[config.mk]
export PLATFORM = asap7
export DESIGN_NAME = lspc_timer_bank
export DESIGN_NICKNAME = d
export VERILOG_FILES = /design/src/rtl/lspc_timer_bank.sv
export SDC_FILE = /design/constraint.sdc
export NUM_CORES = 1
export LEC_CHECK = 0
export BUFFER_PORTS_ARGS = -buffer_cell BUFx2_ASAP7_75t_R
export CAP_MARGIN = 20
export CORE_UTILIZATION = 53
export CORNER = TC
export CTS_CLUSTER_SIZE = 14
export DETAILED_ROUTE_END_ITERATION = 7
export PLACE_DENSITY_LB_ADDON = 0.15
export RECOVER_POWER = 25
export SETUP_SLACK_MARGIN = 2.0
export SYNTH_ARGS = -nofsm -noshare
export SYNTH_HDL_FRONTEND = slang
export SYNTH_SLANG_ARGS = --single-unit
[constraint.sdc]
# times in ps, capacitances in fF
create_clock -name TIMER_CLK -period 310 [get_ports TIMER_CLK]
set_input_delay 15.5 -clock TIMER_CLK [delete_from_list [all_inputs] [get_ports TIMER_CLK]]
set_output_delay 15.5 -clock TIMER_CLK [all_outputs]
set_load 2 [all_outputs]
[src/rtl/lspc_timer_bank.sv]
// lspc_timer_bank: bank of independent down-counting timers with programmable reload.
//
// Each channel holds a reload register written as two 16-bit halves from the CPU bus.
// The channel counter decrements on every tick (RUN_EN high and not halted).
// The counter is reloaded by any of three mode-selected triggers:
// the cycle after a low-half write, a frame start, or an expiry.
// An expiry is a tick taken while the counter reads zero.
// Without an expiry reload, an expiry either wraps the counter to all-ones
// or, in one-shot mode, parks the counter at zero and halts the channel.
//
// Ports:
//   TIMER_CLK, nRESET        clock, asynchronous active-low reset
//   M68K_DATA                16-bit write data
//   WR_TIMER_HIGH/LOW[n]     per-channel write strobes for reload[WIDTH-1:16] / reload[15:0]
//   TIMER_MODE[3n+2:3n]      bit0 reload on low write, bit1 on frame start, bit2 on expiry
//   ONESHOT[n]               halt at zero after expiry
//   TIMER_IRQ_EN[n]          per-channel IRQ enable
//   IRQ_ACK[n]               clear the pending flag
//   FRAME_START, RUN_EN      shared frame pulse and global count enable
//   TIMER_IRQ[n], IRQ_ANY    registered pending flags and their OR
//   COUNT                    live counters, channel 0 in the LSBs
module lspc_timer_bank #(
  parameter int unsigned CHANNELS = 2,
  parameter int unsigned WIDTH    = 32
) (
  input  logic                      TIMER_CLK,
  input  logic                      nRESET,
  input  logic [15:0]               M68K_DATA,
  input  logic [CHANNELS-1:0]       WR_TIMER_HIGH,
  input  logic [CHANNELS-1:0]       WR_TIMER_LOW,
  input  logic [3*CHANNELS-1:0]     TIMER_MODE,
  input  logic [CHANNELS-1:0]       ONESHOT,
  input  logic [CHANNELS-1:0]       TIMER_IRQ_EN,
  input  logic [CHANNELS-1:0]       IRQ_ACK,
  input  logic                      FRAME_START,
  input  logic                      RUN_EN,
  output logic [CHANNELS-1:0]       TIMER_IRQ,
  output logic                      IRQ_ANY,
  output logic [CHANNELS*WIDTH-1:0] COUNT
);

  logic [WIDTH-1:0]    reload_q [CHANNELS];
  logic [WIDTH-1:0]    reload_d [CHANNELS];
  logic [WIDTH-1:0]    count_q  [CHANNELS];
  logic [WIDTH-1:0]    count_d  [CHANNELS];
  logic [CHANNELS-1:0] halted_q, halted_d;
  logic [CHANNELS-1:0] irq_q, irq_d;
  // Delayed low-write strobe: the low-write reload uses the value latched by that write.
  logic [CHANNELS-1:0] wr_low_q;
  logic                irq_any_q;

  logic [CHANNELS-1:0] tick, expiry, do_reload;

  always_comb begin
    tick      = '0;
    expiry    = '0;
    do_reload = '0;
    halted_d  = halted_q;
    irq_d     = irq_q;
    for (int n = 0; n < CHANNELS; n++) begin
      reload_d[n] = reload_q[n];
      if (WR_TIMER_HIGH[n]) reload_d[n][WIDTH-1:16] = M68K_DATA[WIDTH-17:0];
      if (WR_TIMER_LOW[n])  reload_d[n][15:0]       = M68K_DATA;

      tick[n]      = RUN_EN & ~halted_q[n];
      expiry[n]    = tick[n] & (count_q[n] == '0);
      do_reload[n] = (TIMER_MODE[3*n]   & wr_low_q[n]) |
                     (TIMER_MODE[3*n+1] & FRAME_START) |
                     (TIMER_MODE[3*n+2] & expiry[n]);

      // Reload uses reload_q, so a write in the same cycle takes effect one cycle later.
      count_d[n] = count_q[n];
      if (do_reload[n]) begin
        count_d[n]  = reload_q[n];
        halted_d[n] = 1'b0;
      end else if (expiry[n]) begin
        if (ONESHOT[n]) halted_d[n] = 1'b1;
        else            count_d[n]  = '1;
      end else if (tick[n]) begin
        count_d[n] = count_q[n] - WIDTH'(1);
      end

      // Enable gates everything; a set beats a coincident acknowledge.
      if (!TIMER_IRQ_EN[n])  irq_d[n] = 1'b0;
      else if (expiry[n])    irq_d[n] = 1'b1;
      else if (IRQ_ACK[n])   irq_d[n] = 1'b0;
    end
  end

  always_ff @(posedge TIMER_CLK or negedge nRESET) begin
    if (!nRESET) begin
      for (int n = 0; n < CHANNELS; n++) begin
        reload_q[n] <= '0;
        count_q[n]  <= '0;
      end
      halted_q  <= '0;
      irq_q     <= '0;
      wr_low_q  <= '0;
      irq_any_q <= 1'b0;
    end else begin
      for (int n = 0; n < CHANNELS; n++) begin
        reload_q[n] <= reload_d[n];
        count_q[n]  <= count_d[n];
      end
      halted_q  <= halted_d;
      irq_q     <= irq_d;
      wr_low_q  <= WR_TIMER_LOW;
      irq_any_q <= |irq_d;
    end
  end

  assign TIMER_IRQ = irq_q;
  assign IRQ_ANY   = irq_any_q;

  for (genvar g = 0; g < CHANNELS; g++) begin : g_count
    assign COUNT[g*WIDTH +: WIDTH] = count_q[g];
  end

endmodule

[asap7_excerpts/config.mk]
# From asap7/config.mk (excerpt)
# A value set with ?= is a default, which the design's own settings replace.
export DONT_USE_CELLS          = *x1p*_ASAP7* *xp*_ASAP7*
export DONT_USE_CELLS          += SDF* ICG*
export IO_PLACER_H             ?= M4
export IO_PLACER_V             ?= M5
export MIN_ROUTING_LAYER       ?= M2
export MIN_CLK_ROUTING_LAYER   ?= M4
export MAX_ROUTING_LAYER       ?= M7
[asap7_excerpts/tech.lef]
# From asap7/lef/asap7_tech_1x_201209.lef (excerpt)
LAYER M1
  TYPE ROUTING ;
  DIRECTION VERTICAL ;
  PITCH 0.036 ;
  WIDTH 0.018 ;
END M1
LAYER M2
  TYPE ROUTING ;
  DIRECTION HORIZONTAL ;
  WIDTH 0.018 ;
  PITCH 0.045 0.036 ;
END M2
LAYER M3
  TYPE ROUTING ;
  DIRECTION VERTICAL ;
  PITCH 0.036 ;
  WIDTH 0.018 ;
END M3
LAYER M4
  TYPE ROUTING ;
  DIRECTION HORIZONTAL ;
  PITCH 0.048 ;
  WIDTH 0.024 ;
END M4
LAYER M5
  TYPE ROUTING ;
  DIRECTION VERTICAL ;
  PITCH 0.048 ;
  WIDTH 0.024 ;
END M5
LAYER M6
  TYPE ROUTING ;
  DIRECTION HORIZONTAL ;
  PITCH 0.064 ;
  WIDTH 0.032 ;
END M6
LAYER M7
  TYPE ROUTING ;
  DIRECTION VERTICAL ;
  PITCH 0.064 ;
  WIDTH 0.032 ;
  TYPE ROUTING ;
  DIRECTION VERTICAL ;
END M7
# From asap7/lef/asap7sc7p5t_28_R_1x_220121a.lef (excerpt)
SITE asap7sc7p5t
  CLASS CORE ;
  SIZE 0.054 BY 0.270 ;
END asap7sc7p5t
[asap7_excerpts/setRC.tcl]
# From asap7/setRC.tcl (excerpt)
# Resistance in kohm and capacitance in fF, per um of wire. Final timing uses extracted values instead.
set_layer_rc -layer M2 -resistance 4.62311E-02 -capacitance 1.84542E-01
set_layer_rc -layer M3 -resistance 3.63251E-02 -capacitance 1.53955E-01
set_layer_rc -layer M4 -resistance 2.03083E-02 -capacitance 1.89434E-01
set_layer_rc -layer M5 -resistance 1.93005E-02 -capacitance 1.71593E-01
set_layer_rc -layer M6 -resistance 1.18619E-02 -capacitance 1.76146E-01
set_layer_rc -layer M7 -resistance 1.25311E-02 -capacitance 1.47030E-01
set_wire_rc -signal -resistance 3.23151E-02 -capacitance 1.73323E-01
set_wire_rc -clock -resistance 5.13971E-02 -capacitance 1.44549E-01
[asap7_excerpts/cells.lib]
/* Excerpt of the cell library that the flow read, with its values unchanged. Cells: for some kinds
   of gate, the type with the most instances after synthesis (run 1). It also covers part of the
   worst setup path after layout (run 1). Some of that path's arcs have their delay table, in full.
   Units and nominal conditions, the same in each file, are given once. Everything else is left out.
   */
/* asap7/lib/NLDM/asap7sc7p5t_AO_RVT_TT_nldm_211120.lib.gz */
library (asap7sc7p5t_AO_RVT_TT_nldm_211120) {
  delay_model : table_lookup;
  capacitive_load_unit (1,ff);
  leakage_power_unit : "1pW";
  time_unit : "1ps";
  voltage_unit : "1V";
  nom_temperature : 25;
  nom_voltage : 0.7;
  operating_conditions (PVT_0P7V_25C) {
    process : 1;
    temperature : 25;
    voltage : 0.7;
  }
  lu_table_template (delay_template_7x7_x1) {
    variable_1 : input_net_transition;
    variable_2 : total_output_net_capacitance;
  }
  cell (AO21x1_ASAP7_75t_R) {
    area : 0.08748;
    leakage_power () {
      value : 121.333;
    }
    pin (Y) {
      direction : output;
      function : "(A1 * A2) + (B)";
    }
    pin (A1) {
      direction : input;
      capacitance : 0.556025;
      rise_capacitance : 0.556025;
      fall_capacitance : 0.547479;
    }
    pin (A2) {
      direction : input;
      capacitance : 0.57002;
      rise_capacitance : 0.57002;
      fall_capacitance : 0.56961;
    }
    pin (B) {
      direction : input;
      capacitance : 0.570737;
      rise_capacitance : 0.56451;
      fall_capacitance : 0.570737;
    }
  }
  cell (AOI211x1_ASAP7_75t_R) {
    area : 0.17496;
    pin (Y) {
      direction : output;
      function : "(!A1 * !B * !C) + (!A2 * !B * !C)";
      timing () {
        related_pin : "A2";
        timing_sense : negative_unate;
        timing_type : combinational;
        cell_rise (delay_template_7x7_x1) {
          index_1 ("5, 10, 20, 40, 80, 160, 320");
          index_2 ("0.72, 1.44, 2.88, 5.76, 11.52, 23.04, 46.08");
          values ( \
            "13.2677, 17.5297, 25.923, 42.5993, 75.8704, 142.375, 275.38", \
            "14.4455, 18.7541, 27.1934, 43.895, 77.1908, 143.707, 276.725", \
            "16.4811, 20.8567, 29.3555, 46.1201, 79.4515, 145.955, 278.967", \
            "19.1619, 24.1677, 33.2664, 50.1145, 83.4904, 150.033, 282.976", \
            "22.8174, 28.764, 39.1324, 57.5489, 91.172, 157.531, 290.833", \
            "27.2067, 34.8141, 47.5876, 68.7963, 106.012, 173.239, 306.543", \
            "31.5892, 41.7852, 58.3029, 84.727, 128.055, 203.38, 338.349" \
          );
        }
      }
    }
    pin (A1) {
      direction : input;
      capacitance : 0.821352;
      rise_capacitance : 0.813361;
      fall_capacitance : 0.821352;
    }
    pin (A2) {
      direction : input;
      capacitance : 0.905058;
      rise_capacitance : 0.889274;
      fall_capacitance : 0.905058;
    }
    pin (B) {
      direction : input;
      capacitance : 0.880672;
      rise_capacitance : 0.866963;
      fall_capacitance : 0.880672;
    }
    pin (C) {
      direction : input;
      capacitance : 0.96419;
      rise_capacitance : 0.96419;
      fall_capacitance : 0.96351;
    }
  }
}
/* asap7/lib/NLDM/asap7sc7p5t_INVBUF_RVT_TT_nldm_220122.lib.gz */
library (asap7sc7p5t_INVBUF_RVT_TT_nldm_211120) {
  lu_table_template (delay_template_7x7_x1) {
    variable_1 : input_net_transition;
    variable_2 : total_output_net_capacitance;
  }
  cell (BUFx5_ASAP7_75t_R) {
    area : 0.11664;
    pin (Y) {
      direction : output;
      function : "A";
      timing () {
        related_pin : "A";
        timing_sense : positive_unate;
        timing_type : combinational;
        cell_rise (delay_template_7x7_x1) {
          index_1 ("5, 10, 20, 40, 80, 160, 320");
          index_2 ("2.88, 5.76, 11.52, 23.04, 46.08, 92.16, 184.32");
          values ( \
            "20.2597, 23.3439, 28.6351, 38.2731, 56.9284, 93.8765, 167.645", \
            "21.929, 25.018, 30.3061, 39.9558, 58.7104, 95.7057, 169.477", \
            "25.5312, 28.5915, 33.8334, 43.5031, 62.2041, 99.0993, 172.899", \
            "31.8288, 34.9056, 40.1994, 49.8038, 68.4584, 105.45, 179.219", \
            "40.7598, 43.9421, 49.3706, 59.0758, 77.7183, 114.725, 188.451", \
            "52.9099, 56.5134, 62.222, 72.0305, 90.6199, 127.541, 201.367", \
            "68.2428, 72.3648, 78.7696, 88.8485, 107.354, 144.019, 217.611" \
          );
        }
      }
    }
    pin (A) {
      direction : input;
      capacitance : 0.629797;
      rise_capacitance : 0.629797;
      fall_capacitance : 0.629373;
    }
  }
  cell (INVx1_ASAP7_75t_R) {
    area : 0.04374;
    leakage_power () {
      value : 51.1588;
    }
    pin (Y) {
      direction : output;
      function : "!A";
    }
    pin (A) {
      direction : input;
      capacitance : 0.619928;
      rise_capacitance : 0.619928;
      fall_capacitance : 0.619647;
    }
  }
}
/* asap7/lib/NLDM/asap7sc7p5t_SEQ_RVT_TT_nldm_220123.lib */
library (asap7sc7p5t_SEQ_RVT_TT_nldm_220123) {
  cell (DFFASRHQNx1_ASAP7_75t_R) {
    area : 0.37908;
    leakage_power () {
      value : 288.555;
    }
    pin (QN) {
      direction : output;
      function : "IQN";
    }
    pin (CLK) {
      direction : input;
      capacitance : 0.462899;
      rise_capacitance : 0.462899;
      fall_capacitance : 0.461096;
    }
    pin (D) {
      direction : input;
      capacitance : 0.561679;
      rise_capacitance : 0.561679;
      fall_capacitance : 0.558755;
    }
    pin (RESETN) {
      direction : input;
      capacitance : 0.73979;
      rise_capacitance : 0.73979;
      fall_capacitance : 0.737324;
    }
    pin (SETN) {
      direction : input;
      capacitance : 1.07945;
      rise_capacitance : 1.07724;
      fall_capacitance : 1.07945;
    }
    ff (IQN,IQNN) {
      clear : "!SETN";
      clocked_on : "CLK";
      next_state : "!D";
      preset : "!RESETN";
    }
  }
}
/* asap7/lib/NLDM/asap7sc7p5t_SIMPLE_RVT_TT_nldm_211120.lib.gz */
library (asap7sc7p5t_SIMPLE_RVT_TT_nldm_211120) {
  lu_table_template (delay_template_7x7_x1) {
    variable_1 : input_net_transition;
    variable_2 : total_output_net_capacitance;
  }
  cell (AND3x1_ASAP7_75t_R) {
    area : 0.08748;
    leakage_power () {
      value : 100.76;
    }
    pin (Y) {
      direction : output;
      function : "(A * B * C)";
    }
    pin (A) {
      direction : input;
      capacitance : 0.589755;
      rise_capacitance : 0.589102;
      fall_capacitance : 0.589755;
    }
    pin (B) {
      direction : input;
      capacitance : 0.553015;
      rise_capacitance : 0.553015;
      fall_capacitance : 0.541101;
    }
    pin (C) {
      direction : input;
      capacitance : 0.55229;
      rise_capacitance : 0.55229;
      fall_capacitance : 0.539277;
    }
  }
  cell (AND3x2_ASAP7_75t_R) {
    area : 0.10206;
    pin (Y) {
      direction : output;
      function : "(A * B * C)";
      timing () {
        related_pin : "A";
        timing_sense : positive_unate;
        timing_type : combinational;
        cell_rise (delay_template_7x7_x1) {
          index_1 ("5, 10, 20, 40, 80, 160, 320");
          index_2 ("1.44, 2.88, 5.76, 11.52, 23.04, 46.08, 92.16");
          values ( \
            "26.8962, 31.1326, 38.1513, 50.4674, 73.7092, 119.483, 210.722", \
            "28.2226, 32.5626, 39.611, 51.8235, 75.1165, 120.817, 212.08", \
            "31.0709, 35.2807, 42.2934, 54.6271, 77.883, 123.658, 214.906", \
            "36.7671, 40.9843, 48.0089, 60.3513, 83.6053, 129.39, 220.644", \
            "45.1883, 49.5315, 56.6829, 69.2757, 92.564, 138.364, 229.634", \
            "56.9629, 61.4955, 68.6045, 81.1949, 104.723, 150.466, 242.074", \
            "72.672, 77.6638, 85.2566, 97.9025, 121.205, 167.017, 258.846" \
          );
        }
      }
    }
    pin (A) {
      direction : input;
      capacitance : 0.590458;
      rise_capacitance : 0.589166;
      fall_capacitance : 0.590458;
    }
    pin (B) {
      direction : input;
      capacitance : 0.550805;
      rise_capacitance : 0.550805;
      fall_capacitance : 0.539369;
    }
    pin (C) {
      direction : input;
      capacitance : 0.584114;
      rise_capacitance : 0.584114;
      fall_capacitance : 0.571866;
    }
  }
  cell (NOR2x1_ASAP7_75t_R) {
    area : 0.08748;
    leakage_power () {
      value : 82.0628;
    }
    pin (Y) {
      direction : output;
      function : "(!A * !B)";
    }
    pin (A) {
      direction : input;
      capacitance : 1.00136;
      rise_capacitance : 0.963743;
      fall_capacitance : 1.00136;
    }
    pin (B) {
      direction : input;
      capacitance : 1.01718;
      rise_capacitance : 1.01718;
      fall_capacitance : 1.01471;
    }
  }
}
**Yosys cells after proc, flatten, opt, wreduce, memory -nomap -nowiden**

Index checks and enable logic that the tools add are counted.

- Input port bits: 36
- Bits in registers: 135

- Eq/ne operators: 2
- Add/sub/neg operators: 2
- Muxes and demuxes: 20
- Bitwise logic cells: 16
- Reductions and logical operators: 13

Operators with widths:

| kind | count |
|---|---|
| $mux W32 | 8 |
| $logic_not A32 Y1 | 2 |
| $sub A32 B1 Y32 const B | 2 |
| $mux W1 | 12 |
| $and A1 B1 Y1 | 10 |
| $reduce_and A2 Y1 | 4 |
| $reduce_bool A2 Y1 | 4 |
| $ne A3 B2 Y1 const B | 2 |
| $reduce_bool A3 Y1 | 2 |
| $or A1 B1 Y1 | 4 |
| $not A1 Y1 | 2 |
| $reduce_or A2 Y1 | 1 |

**Longest topological paths before layout**

Gate-level depths: netlist (run 1).

- Depth in word-level cells: 7
- Gate-level depth with buffers: 9

**Worst setup path after synthesis (run 1)**

Ideal clock, no wire load.

- Path type: register -> register
- Start point: register count_q (netlist bit COUNT[8])
- End point: register count_q (netlist bit COUNT[16])
- Buffers on the path: 2
- Path slack: -24.3 ps
- Arrival: 308.2 ps
- Stages on the path, launching flop included: 9
- Cell sequence: DFFASRHQNx1 -> AND5x1 -> AND3x1 -> BUFx6f -> AND4x1 -> NOR2x1 -> BUFx3 -> AO22x1 -> AOI21x1

- Word-level cells in the longest chain between the ends: 6

RTL lines:

| element | line | text |
|---|---|---|
| start: declaration | 44 | `logic [WIDTH-1:0] count_q [CHANNELS];` |
| start signal: indexed assignment | 103 | `count_q[n] <= count_d[n];` |
| parallel branches: the longest is 6 deep, another holds $sub A32 B1 Y32 | n/a |  |

Several ways; the timed one is not identified. The select of a mux whose other input is x is not followed.
A chain may end at the register's enable or synchronous reset.

**Final worst setup path (run 1)**

- Start point: register count_q (netlist bit COUNT[17])
- End point: register count_q (netlist bit COUNT[26])

The elaborated chain is that of the path after synthesis.

**Cells and area after synthesis (run 1), for the excerpt's cell types**

Instances and area:

| cell | count | area of all instances (µm²) |
|---|---|---|
| DFFASRHQNx1 | 135 | 51.176 |
| INVx1 | 117 | 5.118 |
| NOR2x1 | 84 | 7.348 |
| AO21x1 | 83 | 7.261 |
| AND3x1 | 44 | 3.849 |
| AOI211x1 | 1 | 0.175 |
| types not in the excerpt (32) | 267 | 32.645 |
| total | 731 | 107.571 |

**Cell delays on the worst setup path of the routed design (run 1)**

Loads are pin plus wire capacitance. Wire resistance can move a delay away from a plain table lookup.

- Path type: register -> register
- Launch clock arrival: 84.5 ps

Arcs:

| cell | timing arc | edges | wire delay to the input (ps) | input slew (ps) | fanout | load (fF) | cell delay (ps) | output arrival (ps) |
|---|---|---|---|---|---|---|---|---|
| DFFASRHQNx1 | CLK -> QN | rise -> rise | 0.0 | 16.9 | 2 | 2.05 | 63.9 | 148.4 |
| AND4x1 | B -> Y | rise -> rise | 0.4 | 32.5 | 4 | 3.21 | 46.3 | 195.1 |
| AND3x2 | A -> Y | rise -> rise | 0.5 | 36.9 | 3 | 2.10 | 37.7 | 233.4 |
| BUFx3 | A -> Y | rise -> rise | 0.2 | 17.9 | 2 | 3.35 | 22.7 | 256.3 |
| NAND3x2 | B -> Y | rise -> fall | 0.3 | 14.4 | 3 | 3.73 | 14.3 | 270.8 |
| AOI211x1 | A2 -> Y | fall -> rise | 0.5 | 19.0 | 3 | 3.48 | 32.5 | 303.8 |
| BUFx5 | A -> Y | rise -> rise | 0.3 | 57.4 | 12 | 12.49 | 44.5 | 348.6 |
| AO221x1 | A2 -> Y | rise -> rise | 1.1 | 30.1 | 1 | 0.71 | 31.8 | 381.5 |

- Arrival: 381.5 ps
- Data required time: 374.6 ps
- Path slack: -7.0 ps

==> flow_metrics.tcl, run 1 <==
set metrics [dict create \
    status "finished, violations left" \
    violations "negative setup slack" \
    tightest_slew_ps 183 \
    intPower_mw 1.05 \
    cap_violations 0 \
    core_area_um2 199 \
    layoutNonFillerInstCount 1310 \
    grt_max_degree 41 \
    num_vias 9287 \
    power_frac_seq_pct 33.0 \
    synth_ff_type "DFFASRHQNx1" \
    worstPathRequired_ps 375 \
    hold_viol 0 \
    ys_seq_area_share_pct 47.6 \
    htree_levels 4 \
    syn2layout_area_growth_pct 39.4 \
    cts_tree "done" \
    worstSetupEndpointType "register" \
    hold_path_class "input port to register" \
    yosys_warnings 1 \
    postSynthCellCount 731 \
    power_density_nw_per_um2 11000 \
    final_net_count 1229 \
    dieArea_um2 264 \
    post-route-period-util_pct 102 \
    synth.distinct_cells 38 \
    die_h_um 16.2 \
    portBuffers 102 \
    io_pins 103 \
    gp_congestion 0.605 \
    clk_latency_ps 85 \
    fill_cells 1016 \
    critical_path_arrival_ps 382 \
    cts_root_buf "BUFx4" \
    start_util_pct 53.9 \
    track_usage_pct 12.8 \
    pwr-share-comb_pct 35.5 \
    clk_pin_slew_worst_paths_ps 17 \
    p_leak_nw 109 \
    synth_area_um2 108 \
    p_clk_share_pct 31.4 \
    switching_share_pct 36.2 \
    ir_worst_vdd_mv 4.05 \
    postLayoutCoreUtil_pct 75.2 \
    wl_per_cell_um 2.17 \
    diodes 0 \
    drive_gt1_share_pct 42.6 \
    ant_nets 0 \
    setup_ws_ps -6.95 \
    grt_pass1_wl_um 4270 \
    final_cell_mix "193 x BUFx2, 135 x DFFASRHQNx1, 135 x TIEHIx1, 126 x BUFx3, 111 x INVx1" \
    vias_per_cell 7.09 \
    cp-start-kind "register" \
    routed_wl_um 2840 \
    grt_overflow_total 0 \
    post-dp-hpwl_um 1980 \
    slew_headroom_pct 42.7 \
    drtIter0Drc 294 \
    maxClockFrequency_mhz 3160 \
    slew_viol_final 0 \
    finalSetupTns_ps -50.5 \
    power_switching_mw 0.595 \
    worst_clock_skew_ps 6.11 \
    syn_avg_cell_area_um2 0.147 \
    cts_num_sinks 135 \
    async_flop_share_pct 100 \
    synth-seq-cells 135 \
    cts_buffers 17 \
    die_w_um 16.2 \
    final_common_cell "BUFx2" \
    grt_pass1_vias 8164 \
    worstSetupPathType "register to register" \
    first_pass_iters 5 \
    num_rows 52 \
    rsz0062_at_grt "true" \
    crit_fanout 12 \
    drc_errors 0 \
    clockBufferDepth 2 \
    placed_cells 1162 \
    setup_viol 17 \
    min_period_ps 317 \
    whs_ps 3.74 \
]
## registers in the layout (all words and copies together) (netlist names)
name / cells
halted_q: 2
TIMER_IRQ: 2
IRQ_ANY: 1
reload_q: 64
COUNT: 64
wr_low_q: 2
## metrics by stage
stage                     area, um^2  total power [mW]  worst slack (ps)
after floorplan                  114             0.874             -13.3
after global placement           134              1.07              1.47
after detailed placement         134              1.08             -2.31
after CTS                        147              1.62           -0.0639
after global routing             150              1.68             -11.1
final                            150              1.64             -6.95
## critical path: stages, from the launching register on
cell	delay [ps]
DFFASRHQNx1	64
AND4x1	46
AND3x2	38
BUFx3	23
NAND3x2	14
AOI211x1	32
BUFx5	44
AO221x1	32
## final timing paths
path,end,slack [ps],depth (start not counted),start
setup / recovery,COUNT[26],-7,7,COUNT[17]
setup reg to reg,COUNT[26],-7,7,COUNT[17]
max in group asynchronous,reload_q[63],225,5,nRESET
hold / removal,reload_q[63],4,2,WR_TIMER_HIGH[0]
min in group asynchronous,COUNT[57],10,5,nRESET
hold reg to reg,COUNT[61],70,3,reload_q[29]
## area by class of cell
cell class / count / area [um^2] / area share [%]
clock inverter: 15 / 2.52 / 1.68
sequential: 135 / 51.2 / 34.1
tap: 104 / 3.03 / 2.02
inverter: 117 / 5.21 / 3.47
clock buffer: 17 / 3.37 / 2.25
timing repair buffer: 342 / 28.3 / 18.9
multi-input combinational: 445 / 50.4 / 33.6
tie: 135 / 5.90 / 3.94
## synthesized netlist by cell type (2+ instances only)
| library cell | n | share of area, % |
|---|---|---|
| NAND3x1 | 2 | 0.30 |
| AO222x2 | 13 | 2.1 |
| BUFx2 | 25 | 1.7 |
| NOR2x1 | 84 | 6.8 |
| OA222x2 | 16 | 2.6 |
| NAND2x1 | 9 | 0.73 |
| AO221x1 | 10 | 1.4 |
| BUFx3 | 4 | 0.33 |
| OR2x2 | 6 | 0.49 |
| XNOR2x2 | 39 | 5.8 |
| OR3x1 | 6 | 0.49 |
| AND5x1 | 10 | 1.1 |
| DFFASRHQNx1 | 135 | 48 |
| AOI22x1 | 3 | 0.41 |
| OAI21x1 | 9 | 0.98 |
| AND2x2 | 20 | 1.6 |
| AND4x1 | 39 | 3.7 |
| INVx1 | 117 | 4.8 |
| OAI22x1 | 2 | 0.27 |
| AOI21x1 | 14 | 1.5 |
| AND4x2 | 2 | 0.22 |
| BUFx6f | 3 | 0.41 |
| OR5x1 | 2 | 0.22 |
| AO21x1 | 83 | 6.7 |
| OA21x2 | 11 | 1.0 |
| AO22x1 | 8 | 0.98 |
| AO32x1 | 5 | 0.54 |
| AND3x1 | 44 | 3.6 |
## cell families after synthesis
logic type,after synthesis,share of synthesized area (%)
AO/OA/AOI/OAI,178,19.2
XOR/XNOR,39,5.81
buffers and inverters,150,7.29
flip-flops,135,47.6
other,1,0.0407
AND/OR/NAND/NOR,228,20.0
## what timing repair did
item	4_1_cts	5_1_grt
resized for setup	9	29
endpoints found under the setup margin	34	58
hold buffers	89	0
pin swaps	6	16
setup buffers	10	14
hold endpoints to repair	111	0
gates cloned	0	3
## power by group through the flow
stage	Sequential, mW	Combinational [mW]	Clock, mW
3_3_place_gp	0.550	0.521	0
6_report	0.543	0.584	0.516
2_1_floorplan	0.567	0.307	0
5_1_grt	0.546	0.606	0.533
4_1_cts	0.542	0.564	0.516
3_5_place_dp	0.551	0.524	0
## metal layers
metal | wire length [um] | global-route usage, % | share of wire, %
M2 | 950 | 30.6 | 33
M3 | 1430 | 26.3 | 50
M4 | 395 | 3.09 | 14
M5 | 62 | 2.39 | 2.2
M6 | 0 | 0 | 0
M7 | 0 | 0 | 0
Note: power is estimated with default switching activity, not from simulation.
==> inputs of run 2 (changes only) <==
Settings changed: CORE_ASPECT_RATIO from default to 0.5.
==> run 2 against run 1 <==
Against the previous run: sequential power about the same; largest cell class unchanged; via count decreased by 0.53%; largest power group unchanged; highest routed layer unchanged; clock skew increased by 1.0 ps; total power decreased by 1.5%; the flow still finishes with violations (negative setup slack).
==> flow_metrics.tcl, run 2 (synthesized netlist as in run 1, its figures left out) <==
set metrics [dict create \
    reg2reg_depth 7 \
    first_pass_iters 4 \
    ir_worst_vdd_mv 3.68 \
    die_h_um 12.1 \
    fill_cells 1013 \
    cp_slowest_cell "DFFASRHQNx1" \
    power_density_nw_per_um2 11000 \
    slew_viol_final 0 \
    routed_wl_um 2880 \
    die_w_um 22.1 \
    grt_max_degree 51 \
    crit_fanout 8 \
    critical_path_depth 7 \
    grt_overflow_total 0 \
    worstSetupEndpointType "register" \
    clk_latency_ps 86 \
    cp-start-kind "register" \
    slew_headroom_pct 25.2 \
    hold_path_class "input port to register" \
    vias_per_cell 7.27 \
    path_cells "AND5x2, NAND2x1, OR5x1, AO21x2, BUFx6f, OA222x2, INVx1" \
    tightest_slew_ps 239 \
    hold_viol 0 \
    htree_levels 4 \
    cts_buffers 17 \
    final_net_count 1219 \
    track_usage_pct 13.1 \
    place_area_um2 133 \
    stdcell_area_um2 147 \
    syn2layout_area_growth_pct 36.3 \
    finalSetupTns_ps -0.163 \
    status "finished, violations left" \
    drtIter0Drc 322 \
    clockBufferDepth 2 \
    worst_r2r_endpoint "COUNT[51]" \
    final_cell_mix "192 x BUFx2, 135 x DFFASRHQNx1, 135 x TIEHIx1, 126 x BUFx3, 115 x INVx1" \
    worstSetupPathType "register to register" \
    worst_clock_skew_ps 7.15 \
    post-dp-hpwl_um 2040 \
    cap_violations 0 \
    seq_area_um2 51.2 \
    total_power_mw 1.62 \
    io_pins 103 \
    diodes 0 \
    drive_gt1_share_pct 41.6 \
    num_rows 37 \
    grt_pass1_wl_um 4400 \
    dieArea_um2 267 \
    r2r-start "COUNT[41]" \
    violations "negative setup slack" \
    final_common_cell "BUFx2" \
    cts_num_sinks 135 \
    multi_input_area_um2 50.0 \
    cp_top_family "simple AND/OR/NAND/NOR gates" \
    grt_pass1_vias 8379 \
    core_area_um2 201 \
    cts_root_buf "BUFx4" \
    whs_ps 3.71 \
    whs_path_depth 5 \
    m2_length_um 1060 \
    hp-start "TIMER_MODE[5]" \
    ant_nets 0 \
    num_vias 9238 \
    p_leak_nw 106 \
    drc_errors 0 \
    rsz0062_at_grt "true" \
    dr_wl_m4_um 388 \
    start_util_pct 53.6 \
    clk_pin_slew_worst_paths_ps 16 \
    r2r_setup_slack_ps -0.2 \
    maxClockFrequency_mhz 3220 \
    critical_path_arrival_ps 377 \
    worstPathRequired_ps 377 \
    wl_m3_um 1350 \
    path_buf_inv 2 \
    wl_per_cell_um 2.26 \
    critPathMaxStageDelay_ps 68 \
    gp_congestion 0.607 \
    postLayoutCoreUtil_pct 73.1 \
    cts_tree "done" \
    min_period_ps 310 \
    portBuffers 102 \
    setup_ws_ps -0.163 \
    holdPathEnd "COUNT[37]" \
    post-route-period-util_pct 100 \
    setup_viol 1 \
]
run 2: cell types whose count changed in the layout (fill, tap and decap cells not counted), sizes merged:
cell     delta
BUF         -7
CKINVDC     -3
run 2: area by class of cell:
class / instances / area share, %
Inverter: 117 / 3.51
Clock buffer: 20 / 2.58
Tap cell: 74 / 1.47
Clock inverter: 12 / 0.925
Timing Repair Buffer: 332 / 18.5
Sequential cell: 135 / 34.9
Multi-Input combinational cell: 445 / 34.1
Tie cell: 135 / 4.03
run 2: timing repair:
| item | in CTS | in global routing |
|---|---|---|
| setup buffers | 8 | 7 |
| hold buffers | 88 | 0 |
| endpoints found under the hold margin | 112 | 0 |
| gates cloned | 1 | 1 |
| pin swaps | 9 | 12 |
| resized for setup | 6 | 15 |
| endpoints found under the setup margin | 33 | 52 |
run 2: worst max-delay path by stage:
stage,startpoint,slack [ps],to
final,COUNT[41],-0.2,COUNT[51]
after floorplan,COUNT[8],-13,COUNT[23]
after CTS,COUNT[41],2,COUNT[51]
after global routing,COUNT[41],-7,COUNT[50]
after detailed placement,COUNT[43],-0.002,COUNT[36]
after global placement,COUNT[3],-0.7,COUNT[15]
run 2: worst min-delay path, delay by kind of cell:
kind	cells	cell delay [ps]
compound gates	3	45
buf+inv	2	41
run 2: power breakdown:
part	switching, mW	leakage (nW)	internal [mW]	total (mW)
clock	0.235	6.97	0.271	0.505
sequential	0.0571	23.1	0.489	0.546
combinational	0.278	76.0	0.288	0.566
total	0.569	106	1.05	1.62
run 2: per-layer routing:
| metal | vias up | part of all wire [%] | GRT usage [%] |
|---|---|---|---|
| M7 | - | 0 | 0 |
| M6 | 0 | 0 | 0 |
| M5 | 0 | 3.0 | 3.39 |
| M3 | 785 | 47 | 25.0 |
| M1 | 3311 | - | - |
| M4 | 111 | 13 | 3.53 |
| M2 | 5031 | 37 | 32.7 |
run 2: stage by stage:
stage / worst slack (ps) / cells
5_1_grt: -7.04 / 1270
2_1_floorplan: -13.3 / 865
3_3_place_gp: -0.670 / 1133
4_1_cts: 1.94 / 1262
6_report: -0.163 / 1270
3_5_place_dp: -0.00200 / 1133
==> inputs of run 3 (changes only) <==
Settings changed: CORE_UTILIZATION 53 to 27.
==> run 3 against run 2 <==
Against the previous run: the run ends with max-slew violations, negative setup slack unresolved; sequential share of layout area is 0.97 points lower; cell count rose by 3.9%; clock power rose by 34%; critical path depth rose by 1; cell area increased by 2.9%; register-to-register slack about the same; die area rose by 82%; clock skew hardly changed.
==> flow_metrics.tcl, run 3 (synthesized netlist as in run 1, its figures left out) <==
set metrics [dict create \
    setup_ws_ps -1.37 \
    fill_cells 1932 \
    reg2reg_depth 8 \
    final_cell_mix "177 x BUFx2, 135 x DFFASRHQNx1, 135 x TIEHIx1, 130 x BUFx3, 114 x INVx1" \
    pwr-share-comb_pct 32.2 \
    start_util_pct 27.7 \
    htree_levels 4 \
    clk_pin_slew_worst_paths_ps 14 \
    whs_path_depth 4 \
    intPower_mw 1.19 \
    layoutNonFillerInstCount 1319 \
    cts_root_buf "BUFx8" \
    setup_viol 2 \
    critical_path_arrival_ps 370 \
    worstSetupEndpointType "register" \
    maxClockFrequency_mhz 3210 \
    rsz0062_at_grt "true" \
    routed_wl_um 3240 \
    cp_top_family "simple AND/OR/NAND/NOR gates" \
    slew_viol_final 7 \
    final_net_count 1215 \
    post-dp-hpwl_um 2340 \
    path_cells "AND5x2, AND3x4, AND4x2, AOI211x1, BUFx6f, BUFx3, OA21x2, NOR2x1" \
    critical_path_depth 8 \
    portBuffers 102 \
    core_area_um2 388 \
    cts_buffers 17 \
    status "finished, violations left" \
    dr_wl_m4_um 192 \
    cts_tree "done" \
    power_frac_seq_pct 30.2 \
    syn2layout_area_growth_pct 40.2 \
    worstSetupPathType "register to register" \
    m2_length_um 1370 \
    crit_fanout 7 \
    track_usage_pct 7.95 \
    die_h_um 16.1 \
    min_period_ps 311 \
    die_w_um 30.2 \
    critPathMaxStageDelay_ps 64 \
    p_clk_share_pct 37.6 \
    ir_worst_vdd_mv 4.82 \
    gp_congestion 0.598 \
    num_rows 51 \
    cap_violations 0 \
    num_vias 9102 \
    wl_m3_um 1540 \
    drc_errors 0 \
    drtIter0Drc 198 \
    dieArea_um2 487 \
    worst_clock_skew_ps 7.15 \
    cts_num_sinks 135 \
    switching_share_pct 33.7 \
    wl_per_cell_um 2.45 \
    finalSetupTns_ps -1.48 \
    clk_latency_ps 80 \
    cp_slowest_cell "DFFASRHQNx1" \
    io_pins 103 \
    grt_pass1_wl_um 4750 \
    final_common_cell "BUFx2" \
    vias_per_cell 6.90 \
    worstPathRequired_ps 369 \
    hold_path_class "input port to register" \
    hold_viol 0 \
    post-route-period-util_pct 100 \
    placed_cells 1197 \
    power_density_nw_per_um2 11900 \
    ant_nets 0 \
    diodes 0 \
    slew_headroom_pct -1.09 \
    grt_pass1_vias 8159 \
    p_leak_nw 110 \
    drive_gt1_share_pct 41.6 \
    first_pass_iters 4 \
    path_buf_inv 2 \
    power_switching_mw 0.607 \
    grt_overflow_total 0 \
    cp-start-kind "register" \
    clockBufferDepth 2 \
    grt_max_degree 59 \
    tightest_slew_ps 323 \
    violations "max-slew violations, negative setup slack" \
]
[run 3: timing repair]
item,4_1_cts,5_1_grt
setup buffers,10,5
pin swaps,15,17
endpoints found under the setup margin,42,45
hold buffers,69,4
endpoints found under the hold margin,128,5
cloned,2,1
[run 3: area by class of cell]
| cell class | instances | area (um^2) | area share (%) |
|---|---|---|---|
| flip-flops and latches | 135 | 51.2 | 33.9 |
| multi-input cells | 446 | 50.6 | 33.5 |
| repair buffers | 327 | 27.1 | 18.0 |
| tie cells | 135 | 5.90 | 3.91 |
| clock buffers | 19 | 5.69 | 3.77 |
| inverters | 117 | 5.16 | 3.42 |
| well taps | 128 | 3.73 | 2.47 |
| clock inverters | 12 | 1.55 | 1.02 |
[run 3: worst min-delay path, cell delays in order]
cell    delay [ps]
BUFx2           15
BUFx2           18
BUFx2           23
AO21x1          23
[run 3: routing by layer]
metal,up-vias,track usage (%),part of all wire [%]
M7,-,0,0
M6,0,0,0
M5,0,2.17,3.9
M4,119,1.97,5.9
M3,476,15.6,48
M2,5202,19.0,42
M1,3305,-,-
[run 3: final timing paths]
kind                          startpoint           end  slack [ps]
setup / recovery               COUNT[12]     COUNT[24]          -1
min in group asynchronous         nRESET     COUNT[16]          27
hold / removal             M68K_DATA[12]  reload_q[44]           2
setup reg to reg               COUNT[12]     COUNT[24]          -1
max in group asynchronous         nRESET     COUNT[53]         159
hold reg to reg             reload_q[57]     COUNT[25]          69
[run 3: stage by stage]
stage	hold WS, ps	cell area [um^2]	total power, mW	worst slack, ps	util (%)
2_1_floorplan	-5.66	114	0.874	-13.3	-
3_3_place_gp	37.4	135	1.09	-8.31	34.8
3_5_place_dp	37.5	135	1.09	-11.6	34.8
4_1_cts	0.178	150	1.80	0.971	38.5
5_1_grt	1.70	151	1.86	-5.41	38.9
6_report	2.26	151	1.80	-1.37	38.9
[run 3: power groups by stage]
stage / sequential [mW] / combinational [mW] / clock (mW)
after floorplan: 0.567 / 0.307 / 0
after global placement: 0.551 / 0.538 / 0
after detailed placement: 0.550 / 0.540 / 0
after CTS: 0.543 / 0.574 / 0.685
after global routing: 0.548 / 0.607 / 0.703
final: 0.544 / 0.579 / 0.677
